===== config.mk =====
export PLATFORM = ihp-sg13g2
export DESIGN_NAME = seq_multiplier_n
export DESIGN_NICKNAME = d
export VERILOG_FILES = /design/src/rtl/seq_multiplier_n.sv
export SDC_FILE = /design/constraint.sdc
export NUM_CORES = 1
export LEC_CHECK = 0
export BUFFER_PORTS_ARGS = -buffer_cell sg13g2_buf_2
export CORE_UTILIZATION = 55
export CTS_CLUSTER_SIZE = 8
export DETAILED_ROUTE_END_ITERATION = 8
export PLACE_DENSITY = 0.8
export SLEW_MARGIN = 30
export SYNTH_ARGS = -nofsm -noshare
export SYNTH_HDL_FRONTEND = slang
export SYNTH_SLANG_ARGS = --single-unit

===== constraint.sdc =====
create_clock -name Clk -period 2.65 [get_ports Clk]
set_input_delay 0.53 -clock Clk [delete_from_list [all_inputs] [get_ports Clk]]
set_output_delay 0.53 -clock Clk [all_outputs]
set_load 0.02 [all_outputs]

===== src/rtl/seq_multiplier_n.sv =====
// seq_multiplier_n: sequential shift-add multiplier (control FSM + A/B/X datapath).
// The multiplicand is latched from S at start; the multiplier sits in B and the
// 2*WIDTH-bit product ends up in {A,B} after WIDTH compute cycles.
//
// Build option: define SEQMUL_SIGNED_EN for two's-complement operands (sign-extended
// accumulation, subtract on the last bit, X tracks the sign). Without it the
// operands are unsigned, the carry shifts into A[WIDTH-1] and X stays 0.
//
// state   | meaning
// IDLE    | waiting; ClearA_LoadB clears A/X and loads B, Run starts
// COMPUTE | one multiplier bit per cycle, WIDTH cycles, inputs ignored
// DONE    | result held until Run is released
module seq_multiplier_n #(
  parameter int WIDTH = 8,
  parameter int CNT_W = $clog2(WIDTH)
) (
  input  logic             Clk,
  input  logic             Reset_n,
  input  logic             Run,
  input  logic             ClearA_LoadB,
  input  logic [WIDTH-1:0] S,
  output logic [WIDTH-1:0] A,
  output logic [WIDTH-1:0] B,
  output logic             X,
  output logic             Busy,
  output logic             Done
);

  typedef enum logic [1:0] {
    IDLE    = 2'd0,
    COMPUTE = 2'd1,
    DONE    = 2'd2
  } state_t;

  state_t           state_q, state_d;
  logic [WIDTH-1:0] a_q, a_d;
  logic [WIDTH-1:0] b_q, b_d;
  logic [WIDTH-1:0] m_q, m_d;
  logic             x_q, x_d;
  logic [CNT_W-1:0] cnt_q, cnt_d;

  logic             last;
  logic [WIDTH:0]   ext;
  logic [WIDTH:0]   mext;
  logic [WIDTH:0]   sum;
  logic             x_upd;

  // One partial-product step: conditionally accumulate the multiplicand into A.
  always_comb begin
    last = (cnt_q == CNT_W'(WIDTH - 1));
`ifdef SEQMUL_SIGNED_EN
    // Multiplier MSB carries negative weight, hence the subtract on the last bit.
    ext   = {a_q[WIDTH-1], a_q};
    mext  = {m_q[WIDTH-1], m_q};
    sum   = b_q[0] ? (last ? (ext - mext) : (ext + mext)) : ext;
    x_upd = sum[WIDTH];
`else
    ext   = {1'b0, a_q};
    mext  = {1'b0, m_q};
    sum   = b_q[0] ? (ext + mext) : ext;
    x_upd = 1'b0;
`endif
  end

  // Next-state and datapath update; everything holds unless a state acts.
  always_comb begin
    state_d = state_q;
    a_d     = a_q;
    b_d     = b_q;
    m_d     = m_q;
    x_d     = x_q;
    cnt_d   = cnt_q;
    unique case (state_q)
      IDLE: begin
        if (ClearA_LoadB) begin
          a_d = '0;
          x_d = 1'b0;
          b_d = S;
        end else if (Run) begin
          m_d     = S;
          a_d     = '0;
          x_d     = 1'b0;
          cnt_d   = '0;
          state_d = COMPUTE;
        end
      end
      COMPUTE: begin
        x_d   = x_upd;
        a_d   = sum[WIDTH:1];
        b_d   = {sum[0], b_q[WIDTH-1:1]};
        cnt_d = cnt_q + CNT_W'(1);
        if (last) state_d = DONE;
      end
      DONE: begin
        if (!Run) state_d = IDLE;
      end
      default: state_d = IDLE;
    endcase
  end

  // State and datapath registers; reset aborts any operation in progress.
  always_ff @(posedge Clk or negedge Reset_n) begin
    if (!Reset_n) begin
      state_q <= IDLE;
      a_q     <= '0;
      b_q     <= '0;
      m_q     <= '0;
      x_q     <= 1'b0;
      cnt_q   <= '0;
    end else begin
      state_q <= state_d;
      a_q     <= a_d;
      b_q     <= b_d;
      m_q     <= m_d;
      x_q     <= x_d;
      cnt_q   <= cnt_d;
    end
  end

  assign A    = a_q;
  assign B    = b_q;
  assign X    = x_q;
  assign Busy = (state_q == COMPUTE);
  assign Done = (state_q == DONE);

endmodule


==> Yosys cells after proc, flatten, opt, wreduce, memory -nomap -nowiden <==
Index checks and enable logic that the tools add are counted.
{ "classes": {"bitwise_logic": 1, "n_shift": 0, "n_reduce_logical": 7, "n_eq_ne": 9, "n_addsub": 2, "order_cmp": 0, "mux": 17, "n_mul": 0, "div": 0} }
{ "op_table": {"columns": ["op", "n"], "rows": [
  ["case mux 8 bit (2 select lines)", 2],
  ["two-way mux 8 bit", 3],
  ["adder 8 x 8 -> 9 bit", 1],
  ["two-way mux 9 bit", 1],
  ["two-way mux 2 bit", 4],
  ["inequality test 2 bit, second input constant", 4],
  ["two-way mux 3 bit", 2],
  ["case mux 2 bit (3 select lines)", 1],
  ["case mux 3 bit (2 select lines)", 1],
  ["AND reduction 3 bit", 2],
  ["AND reduction 2 bit", 2],
  ["AND reduction 4 bit", 1],
  ["adder 3 x 1 -> 3 bit, second input constant", 1],
  ["equality test 3 bit, second input constant", 1],
  ["inequality test 3 bit, second input constant", 1],
  ["equality test 2 x 1 -> 1 bit, second input constant", 1],
  ["equality test 2 bit, second input constant", 1],
  ["logical NOT 2 bit", 1],
  ["two-way mux 1 bit", 2],
  ["inequality test 2 x 1 -> 1 bit, second input constant", 1],
  ["case mux 1 bit (2 select lines)", 1],
  ["nonzero test 2 bit", 1],
  ["inverter 1 bit", 1]
]} }
{ "word_totals": {"input_bits": 12, "regBits": 30, "ram_bits": 0, "word_cells": 42, "output_inout_bits": 19, "rom_bits": 0, "n_memories": 0, "latch_bits": 0} }

==> Logic depth before layout (Yosys ltp) <==
Gate-level depths: netlist of the first run.
{ "logic_depth": {"ltp_word": 3, "depth_mapped": 7, "ltp_nobuf": 7} }

==> Worst setup path before layout of the first run <==
OpenSTA, ideal clock, no wires.
{ "synth_path": {"path_kind": "register to output", "start": "register state_q[0]", "end": "output Busy", "stages_incl_launch_ff": 5, "n_path_buf": 2, "arrival_time_ns": 0.755, "t_required_ns": 2.120, "path_slack_ns": 1.365, "path_cell_list": "dfrbpq_1 buf_1 nand2_2 inv_1 buf_1"} }
{ "synth_between": {"elab_chain_cells": 1} }
{ "synth_rtl": {"columns": ["item", "line_no", "text"], "rows": [
  ["start: declaration", "35", "state_t state_q, state_d;"],
  ["start signal: assignment", "111", "state_q <= state_d;"],
  ["equality test 2 x 1 -> 1 bit", "123", "assign Busy = (state_q == COMPUTE);"],
  ["end: declaration", "25", "output logic Busy,"]
]} }
No other way between the ends.

==> Final worst setup path of the first run <==
{ "layout_path": {"start": "register state_q[1]", "end": "output Busy"} }
The elaborated chain is that of the path after synthesis.

==> results of run 1 <==
-- layer usage --
| metal | up-vias | part of all wire (%) |
|---|---|---|
| Metal1 | 777 | - |
| Metal2 | 744 | 53 |
| Metal3 | 62 | 43 |
| Metal4 | 0 | 4.6 |
| Metal5 | - | 0 |
-- cell type report --
class                      instances  share of cell area [%]
clock buffer                       9                    3.82
clock inverter                     3                   0.477
inverter                          13                    2.07
multi-input combinational        134                    41.6
sequential                        29                    41.5
tie                                1                   0.212
timing repair buffer              41                    10.2
-- per-stage QoR --
stage / total power [mW] / instance area (µm²) / utilization, %
after floorplan: 1.41 / 2980 / -
after global placement: 1.59 / 3270 / 62.5
after detailed placement: 1.64 / 3270 / 62.5
after CTS: 1.88 / 3420 / 65.3
after global routing: 1.99 / 3420 / 65.3
final: 1.88 / 3420 / 65.3
-- registers in the layout (all words and copies together) (netlist names) --
| name | count |
|---|---|
| B | 8 |
| cnt_q | 3 |
| state_q | 2 |
| m_q | 8 |
| A | 8 |
-- report_power, final --
part	total [mW]	internal (mW)	switching (mW)
logic	0.644	0.272	0.372
clock network	0.238	0.127	0.111
registers	0.996	0.849	0.147
-- kinds of logic (layout without fill, tap and decap cells) --
kind of cell    Yosys count  after routing  synth area share, %
compound gates           52             52                 18.3
xor+xnor                  8              8                 3.90
flops                    29             29                 47.7
mux                       9              9                 5.48
simple gates             65             65                 20.1
other cells               1              1                0.244
buf+inv                  21             66                 4.32
-- placed cells by master, fill, tap and decap left out, types with 2 or more instances in the layout --
cell and instances:
buf_1 12, and2_1 3, a21o_1 3, a21oi_1 2, buf_4 9, dfrbpq_1 29
inv_1 16, nor3_2 2, xnor2_1 4, and3_1 3, nand2b_1 3, or2_1 5
buf_2 29, mux2_1 9, nor2_1 9, nand4_1 8, xor2_1 4, nor3_1 4
nand3_1 7, nand3b_1 2, o21ai_1 20, nor2b_1 2, nand2_1 15, a22oi_1 23
a221oi_1 2
-- final timing paths --
kind | start | end | slack, ps | cells past startpoint
min in group asynchronous | Reset_n | B[5]$_DFFE_PN0P_ | 520 | 1
max in group asynchronous | Reset_n | cnt_q[2]$_DFFE_PN0P_ | 1610 | 3
max | state_q[1]$_DFFE_PN0P_ | Busy | 1090 | 4
max reg2reg | A[2]$_DFFE_PN0P_ | A[7]$_DFFE_PN0P_ | 1250 | 7
min reg2reg | B[7]$_DFFE_PN0P_ | B[7]$_DFFE_PN0P_ | 340 | 2
min | B[7]$_DFFE_PN0P_ | B[7]$_DFFE_PN0P_ | 340 | 2
-- worst max-delay path, cell delays in order (launching register included) --
cell	delay, ps
dfrbpq_1	210
inv_1	130
nand2_2	160
inv_1	160
buf_2	140
==> reports/results.tsv, run 1 <==
stage	metric	value	unit
finish	Multi-input gate area	1420	µm²
outcome	status	complete, no violations	
sta	Post-Route Setup TNS	0	ps
global_routing	largest net degree at the start of global routing	9	
die	Die W	109	µm
critical_path	CP Launch Type	flip-flop	
sta	final count of negative-setup-slack endpoints	0	
cts	hold bufs inserted after CTS	0	
synth	syn_area_per_cell	16.1	µm²
finish	Net count, final	241	
route	number of routed nets with antenna violations	0	
global_routing	number of global-route vias before repair	1504	
synth	syn_nets	197	
finish	fraction of layout cells with a size suffix above 1	18.7	%
place	post-DP HPWL	4.64	mm
hold_path	Hold/Removal Path Class	reg2reg	
finish	Layout area overhead	14.7	%
place	pre-CTS setup slack	1210	ps
synth	Yosys reg bits	29	
synth	Cell Area, Synth	2980	µm²
route	Metal4 wire length	276	µm
global_routing	aggregate global routing overflow	0	
synth	Distinct cells, synth	28	
route	DR pass1 iterations	4	
die	Tap Cells	0	
route	drt total wl	6.05	mm
cts	CTS Buffer Depth	2	
global_routing	first-pass GRT wire length	9.82	mm
cts	clock-pin slew on the worst setup and hold paths	40	ps
sta	Achievable Freq	0.640	GHz
sta	final hold slack	337	ps
cts	Root Driver	buf_4	
synth	Synth top cells by count	dfrbpq_1 (29), a22oi_1 (23), o21ai_1 (20), nand2_1 (15), inv_1 (13)	
global_routing	initial antenna violation count	0	
die	core area	5240	µm²
synth	sequential fraction of the synthesis area	47.7	%
sta	post-route minimum period	1560	ps
place	Placed Instances	218	
pwr	Worst VDD drop	0.00432	V
synth	synth top area cells	dfrbpq_1 (48%), a22oi_1 (8.4%), o21ai_1 (6.1%)	
global_routing	GR Util Metal4	0.323	%
cts	Sink Count	29	
critical_path	CP arrival	1030	ps
cts	H-tree depth	3	
sta	fin. max-slew vios	0	
route	routed length on Metal2	3.19	mm
cts	post-CTS sizing	0	
die	initial core utilization	56.9	%
synth	synth warn	1	
route	wire length on Metal3	2.59	mm
cts	CTS tree	done	
cts	Num CTS Buffers	9	
pwr	Leakage	130	nW
route	wire per inst	26.3	µm
sta	clock skew	4.60	ps
route	DR vias/cell	6.88	
die	Die Ht	109	µm
finish	FF+latch area	1420	µm²
global_routing	Most Crowded Layer GR	Metal2	
sta	final worst slack	1090	ps
critical_path	Worst setup EP type	output pin	
die	io pins	31	
die	num rows	19	
route	DRC Markers	0	
sta	Final Cycle Share	59.0	%
synth	share of the synthesized area in the top cell type	47.7	%
run	max_cap viols	0	
route	DRT iter0 DRCs	155	
sta	Slew @ Worst Pin	353	ps
finish	fin cells	230	
route	vias post-DR	1583	
cts	# Post-CTS Setup Buffers	0	
global_routing	Metal2 GRT Util	20.5	%
die	die outline area	11800	µm²
finish	FILL cells	276	
place	routability cong.	0.490	
place	PortBufs	29	
synth	ys flop type	dfrbpq_1	
finish	diodes inserted	0	
sta	RSZ-0062 raised after global routing	no	
critical_path	crit-path max FO	8	
global_routing	grt Metal3 use	10.6	%
synth	leading area contributor after synthesis	dfrbpq_1	
sta	Final Hold Fails	0	
cts	Clock Latency Late Sink	220	ps
sta	Max-slew headroom	85.9	%
synth	most numerous cell in the Yosys netlist	dfrbpq_1	
pwr	power density over the cells	549	nW/µm²
global_routing	overall routing resource usage	7.51	%
critical_path	crit path kind	reg2out	
sta	pins over their fanout limit	0	
synth	Mapped Cells	185	
critical_path	Req. time, crit path	2120	ps
Power figures use the tool's default switching activity.
==> run 2, diff against run 1 <==
==> constraint.sdc (replaced) <==
create_clock -name Clk -period 1.6 [get_ports Clk]
set_input_delay 0.32 -clock Clk [delete_from_list [all_inputs] [get_ports Clk]]
set_output_delay 0.32 -clock Clk [all_outputs]
set_load 0.02 [all_outputs]
==> run 2 against run 1 <==
Critical path depth unchanged. Sequential power increased by 67%. Die area unchanged. Setup slack got worse by 840 ps. Clock skew increased by 2.2 ps. Clock-buffer cell count unchanged. Global-route usage about the same. Via count increased by 0.51%. Power increased by 65%. Worst hold slack got worse by 32 ps. Critical path type unchanged. Highest routed layer unchanged.
==> reports/results.tsv, run 2 (synthesis gave the netlist of run 1 again) <==
stage	metric	value	unit	change
finish	final core occ	65.3	%	about the same
cts	Clock Latency Late Sink	220	ps	about the same
route	number of routed nets with antenna violations	0		unchanged
critical_path	delay-heaviest family, CP	buffers and inverters		unchanged
route	Metal4 wire length	346	µm	was 276 µm
global_routing	largest net degree at the start of global routing	9		unchanged
cts	CTS tree	done		unchanged
sta	fin. max-slew vios	0		unchanged
cts	H-tree depth	3		unchanged
critical_path	CP bufs+invs	3		unchanged
pwr	power density over the cells	908	nW/µm²	was 549 nW/µm²
route	wire length on Metal3	2.53	mm	was 2.59 mm
critical_path	Worst setup EP type	output pin		unchanged
die	Die W	109	µm	unchanged
route	DR pass1 iterations	4		unchanged
finish	FILL cells	273		was 276
cts	Sink Count	29		unchanged
place	Placed Instances	218		unchanged
critical_path	CP dominant cell by count	inv_1		unchanged
route	DR vias/cell	6.92		was 6.88
global_routing	first-pass GRT wire length	9.84	mm	was 9.82 mm
die	core area	5240	µm²	unchanged
sta	post-route minimum period	1350	ps	
critical_path	worst-path cell chain	inv_1 > nand2_2 > inv_1 > buf_2		unchanged
route	drt total wl	6.10	mm	was 6.05 mm
pwr	Worst VDD drop	0.0135	V	was 0.00432 V
sta	final count of negative-setup-slack endpoints	0		unchanged
run	max_cap viols	0		unchanged
finish	Net count, final	241		unchanged
sta	final worst slack	252	ps	was 1090 ps
cts	Num CTS Buffers	9		unchanged
global_routing	number of global-route vias before repair	1557		was 1504
finish	fin cells	230		unchanged
cts	clock-pin slew on the worst setup and hold paths	40	ps	about the same
outcome	status	complete, no violations		unchanged
route	wire per inst	26.5	µm	was 26.3 µm
sta	RSZ-0062 raised after global routing	no		unchanged
finish	most common cell after layout, fill and taps aside	buf_2		
die	Tap Cells	0		unchanged
sta	Achievable Freq	0.742	GHz	
cts	Root Driver	buf_4		unchanged
sta	Slew @ Worst Pin	304	ps	was 353 ps
die	Die Ht	109	µm	unchanged
sta	Post-Route Setup TNS	0	ps	unchanged
die	num rows	19		unchanged
global_routing	aggregate global routing overflow	0		unchanged
cts	post-CTS sizing	0		unchanged
place	post-DP HPWL	4.62	mm	was 4.64 mm
critical_path	crit path kind	reg2out		unchanged
die	io pins	31		unchanged
cts	hold bufs inserted after CTS	0		unchanged
critical_path	CP arrival	1030	ps	about the same
place	routability cong.	0.495		was 0.490
cts	# Post-CTS Setup Buffers	0		unchanged
sta	Max-slew headroom	87.9	%	was 85.9%
cts	CTS Buffer Depth	2		unchanged
place	pre-CTS setup slack	308	ps	was 1210 ps
sta	Final Cycle Share	84.2	%	
critical_path	crit-path max FO	8		unchanged
sta	Final Hold Fails	0		unchanged
finish	most frequent cells in the layout	buf_2 (30), dfrbpq_1 (29), a22oi_1 (23)		was dfrbpq_1 (29), buf_2 (29), a22oi_1 (23)
finish	fraction of layout cells with a size suffix above 1	19.1	%	was 18.7%
finish	diodes inserted	0		unchanged
sta	final hold slack	305	ps	was 337 ps
critical_path	critical path's largest stage delay	220	ps	was 210 ps
critical_path	Req. time, crit path	1280	ps	was 2120 ps
finish	Layout area overhead	14.8	%	was 14.7%
sta	pins over their fanout limit	0		unchanged
critical_path	master of the slowest instance on the critical path	dfrbpq_1		unchanged
global_routing	initial antenna violation count	0		unchanged
die	die outline area	11800	µm²	unchanged
global_routing	overall routing resource usage	7.50	%	was 7.51%
pwr	Leakage	131	nW	was 130 nW
sta	clock skew	6.76	ps	was 4.60 ps
critical_path	CP Launch Type	flip-flop		unchanged
die	initial core utilization	56.9	%	unchanged
route	DRC Markers	0		unchanged
route	DRT iter0 DRCs	142		was 155
place	PortBufs	29		unchanged
route	routed length on Metal2	3.22	mm	was 3.19 mm
hold_path	Hold/Removal Path Class	in2reg		was reg2reg
route	vias post-DR	1591		was 1583
[run 2: changes by cell type in the layout (fill, tap and decap cells not counted)]
cell	previous run	this run
buf_2	29	30
buf_1	12	11
[run 2: path summary, 6_finish.rpt]
path,from,end,slack (ps),cells after the start
setup reg to reg,A[2]$_DFFE_PN0P_,A[7]$_DFFE_PN0P_,280,7
min in group asynchronous,Reset_n,m_q[5]$_DFFE_PN0P_,330,1
hold / removal,S[0],m_q[0]$_DFFE_PN0P_,310,2
hold reg to reg,cnt_q[2]$_DFFE_PN0P_,state_q[1]$_DFFE_PN0P_,330,2
max in group asynchronous,Reset_n,B[1]$_DFFE_PN0P_,830,3
setup / recovery,state_q[1]$_DFFE_PN0P_,Busy,250,4
[run 2: cell type report]
cell class / instances / area, µm² / area share (%)
multi-input cells: 134 / 1420 / 41.6
repair buffers: 41 / 352 / 10.3
clock buffers: 9 / 131 / 3.82
clock inverters: 3 / 16.3 / 0.477
inverters: 13 / 70.8 / 2.07
tie cells: 1 / 7.26 / 0.212
flip-flops and latches: 29 / 1420 / 41.5
[run 2: per-stage QoR]
| step | cell area (µm²) | power [mW] |
|---|---|---|
| after floorplan | 2980 | 2.34 |
| after global routing | 3420 | 3.29 |
| after CTS | 3420 | 3.10 |
| after global placement | 3270 | 2.64 |
| after detailed placement | 3270 | 2.70 |
| final | 3420 | 3.11 |
[run 2: metal layers]
metal	global-route usage (%)	part of all wire, %
Metal5	0	0
Metal4	0.566	5.7
Metal3	11.3	41
Metal2	19.3	53
[run 2: power by group]
group / switching [mW] / internal (mW)
Sequential: 0.251 / 1.41
Combinational: 0.604 / 0.451
Clock: 0.184 / 0.211
[run 2: worst register-to-register path, stage by stage, from the launching register on]
cell	delay, ps
dfrbpq_1	240
a22oi_1	130
nand2_1	90
a21o_2	170
nand4_1	60
nand4_1	250
o21ai_1	150
nand3_1	100
==> run 3, diff against run 2 <==
--- a/config.mk
+++ b/config.mk
@@ -5,6 +5,7 @@
 export SDC_FILE = /design/constraint.sdc
 export NUM_CORES = 1
 export LEC_CHECK = 0
+export ABC_AREA = 1
 export BUFFER_PORTS_ARGS = -buffer_cell sg13g2_buf_2
 export CORE_UTILIZATION = 55
 export CTS_CLUSTER_SIZE = 8
==> constraint.sdc (replaced) <==
create_clock -name Clk -period 1.3 [get_ports Clk]
set_input_delay 0.26 -clock Clk [delete_from_list [all_inputs] [get_ports Clk]]
set_output_delay 0.26 -clock Clk [all_outputs]
set_load 0.02 [all_outputs]
==> run 3 against run 2 <==
Utilization rose by 4.4 points. First-iteration DRC count fell by 50%. Wire length fell by 19%. Synthesized cell count rose by 8.1%. Register-to-register slack got worse by 210 ps. Power rose by 23%. Via count fell by 16%. Flip-flop and latch count did not move. Die area fell by 2.3%. Area after synthesis fell by 3.3%. Global-route usage fell by 1.1 points.
==> reports/results.tsv, run 3 <==
stage	metric	value	unit	change
global_routing	Most Crowded Layer GR	Metal2		unchanged
global_routing	GR Util Metal4	0	%	was 0.566%
global_routing	number of global-route vias before repair	1365		was 1557
sta	final worst slack	65.5	ps	was 252 ps
synth	Distinct cells, synth	21		was 28
route	vias post-DR	1340		was 1591
critical_path	Reg-to-Reg End	A[5]$_DFFE_PN0P_		was A[7]$_DFFE_PN0P_
finish	Net count, final	268		was 241
sta	pins over their fanout limit	0		unchanged
route	DRC Markers	0		unchanged
critical_path	WP depth	15		was 4
route	DRT iter0 DRCs	71		was 142
synth	Mapped Cells	200		was 185
pwr	Worst VDD drop	0.00736	V	was 0.0135 V
die	Die Ht	107	µm	was 109 µm
die	num rows	18		was 19
critical_path	crit path kind	reg2reg		was reg2out
global_routing	Metal2 GRT Util	15.9	%	was 19.3%
critical_path	CP bufs+invs	1		was 3
global_routing	grt Metal3 use	10.5	%	was 11.3%
cts	clock-pin slew on the worst setup and hold paths	40	ps	about the same
place	pre-CTS setup slack	49.0	ps	was 308 ps
critical_path	CP dominant cell by count	nand2_2		was inv_1
cts	hold bufs inserted after CTS	0		unchanged
sta	final hold slack	227	ps	was 305 ps
route	DR pass1 iterations	4		unchanged
die	die outline area	11500	µm²	was 11800 µm²
finish	FILL cells	235		was 273
sta	post-route minimum period	1230	ps	
sta	Final Cycle Share	95.0	%	
sta	fin. max-slew vios	0		unchanged
synth	Synth top cells by count	nand2_1 (39), o21ai_1 (34), inv_1 (31), dfrbpq_1 (29), a21oi_1 (13)		was dfrbpq_1 (29), a22oi_1 (23), o21ai_1 (20), nand2_1 (15), inv_1 (13)
finish	diodes inserted	0		unchanged
finish	most common cell after layout, fill and taps aside	nand2_1		was buf_2
cts	H-tree depth	3		unchanged
critical_path	critical path's largest stage delay	200	ps	was 220 ps
sta	final count of negative-setup-slack endpoints	0		unchanged
critical_path	crit-path max FO	4		was 8
die	io pins	31		unchanged
synth	sequential fraction of the synthesis area	49.3	%	was 47.7%
global_routing	first-pass GRT wire length	7.81	mm	was 9.84 mm
synth	syn_nets	212		was 197
finish	Layout area overhead	18.6	%	was 14.8%
sta	clock skew	4.09	ps	was 6.76 ps
sta	Achievable Freq	0.810	GHz	
sta	Final Hold Fails	0		unchanged
global_routing	aggregate global routing overflow	0		unchanged
cts	Clock Latency Late Sink	220	ps	about the same
finish	fraction of layout cells with a size suffix above 1	23.3	%	was 19.1%
critical_path	CP arrival	1330	ps	was 1030 ps
cts	Num CTS Buffers	9		unchanged
hold_path	startpoint of the worst hold path	Run		was S[0]
cts	CTS tree	done		unchanged
critical_path	Register-to-Register Path Depth	15		was 7
synth	share of the synthesized area in the top cell type	49.3	%	was 47.7%
global_routing	overall routing resource usage	6.44	%	was 7.50%
critical_path	FF-to-FF setup slack	70	ps	was 280 ps
synth	ys flop type	dfrbpq_1		unchanged
critical_path	CP Launch Type	flip-flop		unchanged
finish	most frequent cells in the layout	nand2_1 (36), inv_1 (34), o21ai_1 (34)		was buf_2 (30), dfrbpq_1 (29), a22oi_1 (23)
global_routing	initial antenna violation count	0		unchanged
sta	RSZ-0062 raised after global routing	yes		was no
critical_path	delay-heaviest family, CP	simple AND/OR/NAND/NOR gates		was buffers and inverters
synth	syn_area_per_cell	14.4	µm²	was 16.1 µm²
sta	Max-slew headroom	89.1	%	was 87.9%
die	Tap Cells	0		unchanged
cts	CTS Buffer Depth	2		unchanged
critical_path	worst-path cell chain	nor2_2 > o21ai_1 > nand2_1 > nand2_2 > nand2_2 > nand2_2 > nand2_2 > nand2_2 > nand2_2 > nand2_2 > buf_1 > xnor2_1 > nand2_1 > nand3_1 > o21ai_1		was inv_1 > nand2_2 > inv_1 > buf_2
die	Die W	107	µm	was 109 µm
run	max_cap viols	0		unchanged
pwr	Leakage	114	nW	was 131 nW
die	core area	4900	µm²	was 5240 µm²
cts	Root Driver	buf_4		unchanged
synth	leading area contributor after synthesis	dfrbpq_1		unchanged
route	number of routed nets with antenna violations	0		unchanged
pwr	power density over the cells	1120	nW/µm²	was 908 nW/µm²
critical_path	master of the slowest instance on the critical path	dfrbpq_2		was dfrbpq_1
synth	Cell Area, Synth	2880	µm²	was 2980 µm²
route	drt total wl	4.91	mm	was 6.10 mm
critical_path	Req. time, crit path	1400	ps	was 1280 ps
synth	Yosys reg bits	29		unchanged
die	initial core utilization	58.8	%	was 56.9%
critical_path	Setup crit end	A[5]$_DFFE_PN0P_		was Busy
outcome	status	complete, no violations		unchanged
place	PortBufs	29		unchanged
place	routability cong.	0.515		was 0.495
synth	most numerous cell in the Yosys netlist	nand2_1		was dfrbpq_1
sta	Slew @ Worst Pin	273	ps	was 304 ps
synth	synth warn	1		unchanged
global_routing	largest net degree at the start of global routing	9		unchanged
critical_path	Crit. Startpoint	A[1]$_DFFE_PN0P_		was state_q[1]$_DFFE_PN0P_
cts	Sink Count	29		unchanged
route	DR vias/cell	5.21		was 6.92
hold_path	Hold/Removal Path Class	in2reg		unchanged
place	post-DP HPWL	3.79	mm	was 4.62 mm
synth	synth top area cells	dfrbpq_1 (49%), o21ai_1 (11%), nand2_1 (9.8%)		was dfrbpq_1 (48%), a22oi_1 (8.4%), o21ai_1 (6.1%)
route	wire per inst	19.1	µm	was 26.5 µm
critical_path	Crit Reg-Reg Startpoint	A[1]$_DFFE_PN0P_		was A[2]$_DFFE_PN0P_
critical_path	Worst setup EP type	flip-flop		was output pin
run 3: cell types whose count changed in the layout (fill, tap and decap cells not counted), sizes merged, moves of 4 or more:
cell,previous run,this run
nand4,8,0
a22oi,23,1
nor3,6,1
inv,16,36
or2,5,0
o21ai,20,34
a21oi,3,13
nor2,9,5
mux2,9,0
nand2,16,50
buf,50,61
run 3: per-layer routing:
layer   up-vias  wire (µm)
Metal5        -          0
Metal2      557       2740
Metal4        0         51
Metal1      763          -
Metal3       20       2120
run 3: where the power goes:
| part | internal, mW | total [mW] | switching (mW) |
|---|---|---|---|
| clock network | 0.259 | 0.477 | 0.218 |
| registers | 1.75 | 1.95 | 0.194 |
| logic | 0.559 | 1.40 | 0.843 |
| total | 2.57 | 3.83 | 1.25 |
run 3: per-stage QoR:
step / power [mW] / TNS (ps) / utilization (%) / cells / instance area [µm²]
after floorplan: 2.90 / 0 / - / 200 / 2880
after global placement: 3.27 / 0 / 65.2 / 237 / 3190
after detailed placement: 3.31 / 0 / 65.2 / 237 / 3190
after CTS: 3.79 / 0 / 68.2 / 249 / 3340
after global routing: 4.09 / -66.3 / 69.7 / 257 / 3420
final: 3.83 / 0 / 69.7 / 257 / 3420
run 3: worst min path at each step:
| stage | to | slack, ps | cells after the start |
|---|---|---|---|
| final | state_q[1]$_DFFE_PN0P_ | 230 | 3 |
| after detailed placement | cnt_q[2]$_DFFE_PN0P_ | 290 | 2 |
| after floorplan | cnt_q[2]$_DFFE_PN0P_ | 270 | 2 |
| after global routing | state_q[1]$_DFFE_PN0P_ | 220 | 3 |
| after CTS | state_q[1]$_DFFE_PN0P_ | 220 | 3 |
| after global placement | cnt_q[2]$_DFFE_PN0P_ | 290 | 2 |
run 3: cell type report:
cell class	count	area [µm²]	area share, %
sequential	29	1430	41.8
multi-input combinational	130	1210	35.4
timing repair buffer	52	437	12.8
inverter	33	187	5.47
clock buffer	9	131	3.82
clock inverter	3	16.3	0.478
tie	1	7.26	0.212
run 3: kinds of logic (layout without fill, tap and decap cells):
kind of cell | Yosys count | in the layout | share of synthesized area [%]
AND/OR/NAND/NOR | 68 | 68 | 19.5
AO/OA/AOI/OAI | 49 | 49 | 15.6
buffers and inverters | 40 | 97 | 8.82
flip-flops | 29 | 29 | 49.3
XOR/XNOR | 13 | 13 | 6.55
other | 1 | 1 | 0.252
run 3: timing repair:
action	CTS	global route
setup buffers	0	8
gates resized for setup	0	7
setup endpoints to repair	0	3
hold endpoints to repair	0	0
run 3: worst min-delay path, delay by kind of cell:
kind / cells / cell delay (ps)
buffers and inverters: 1 / 70
and+or+nand+nor: 1 / 40
AOI/OAI and AO/OA: 1 / 40
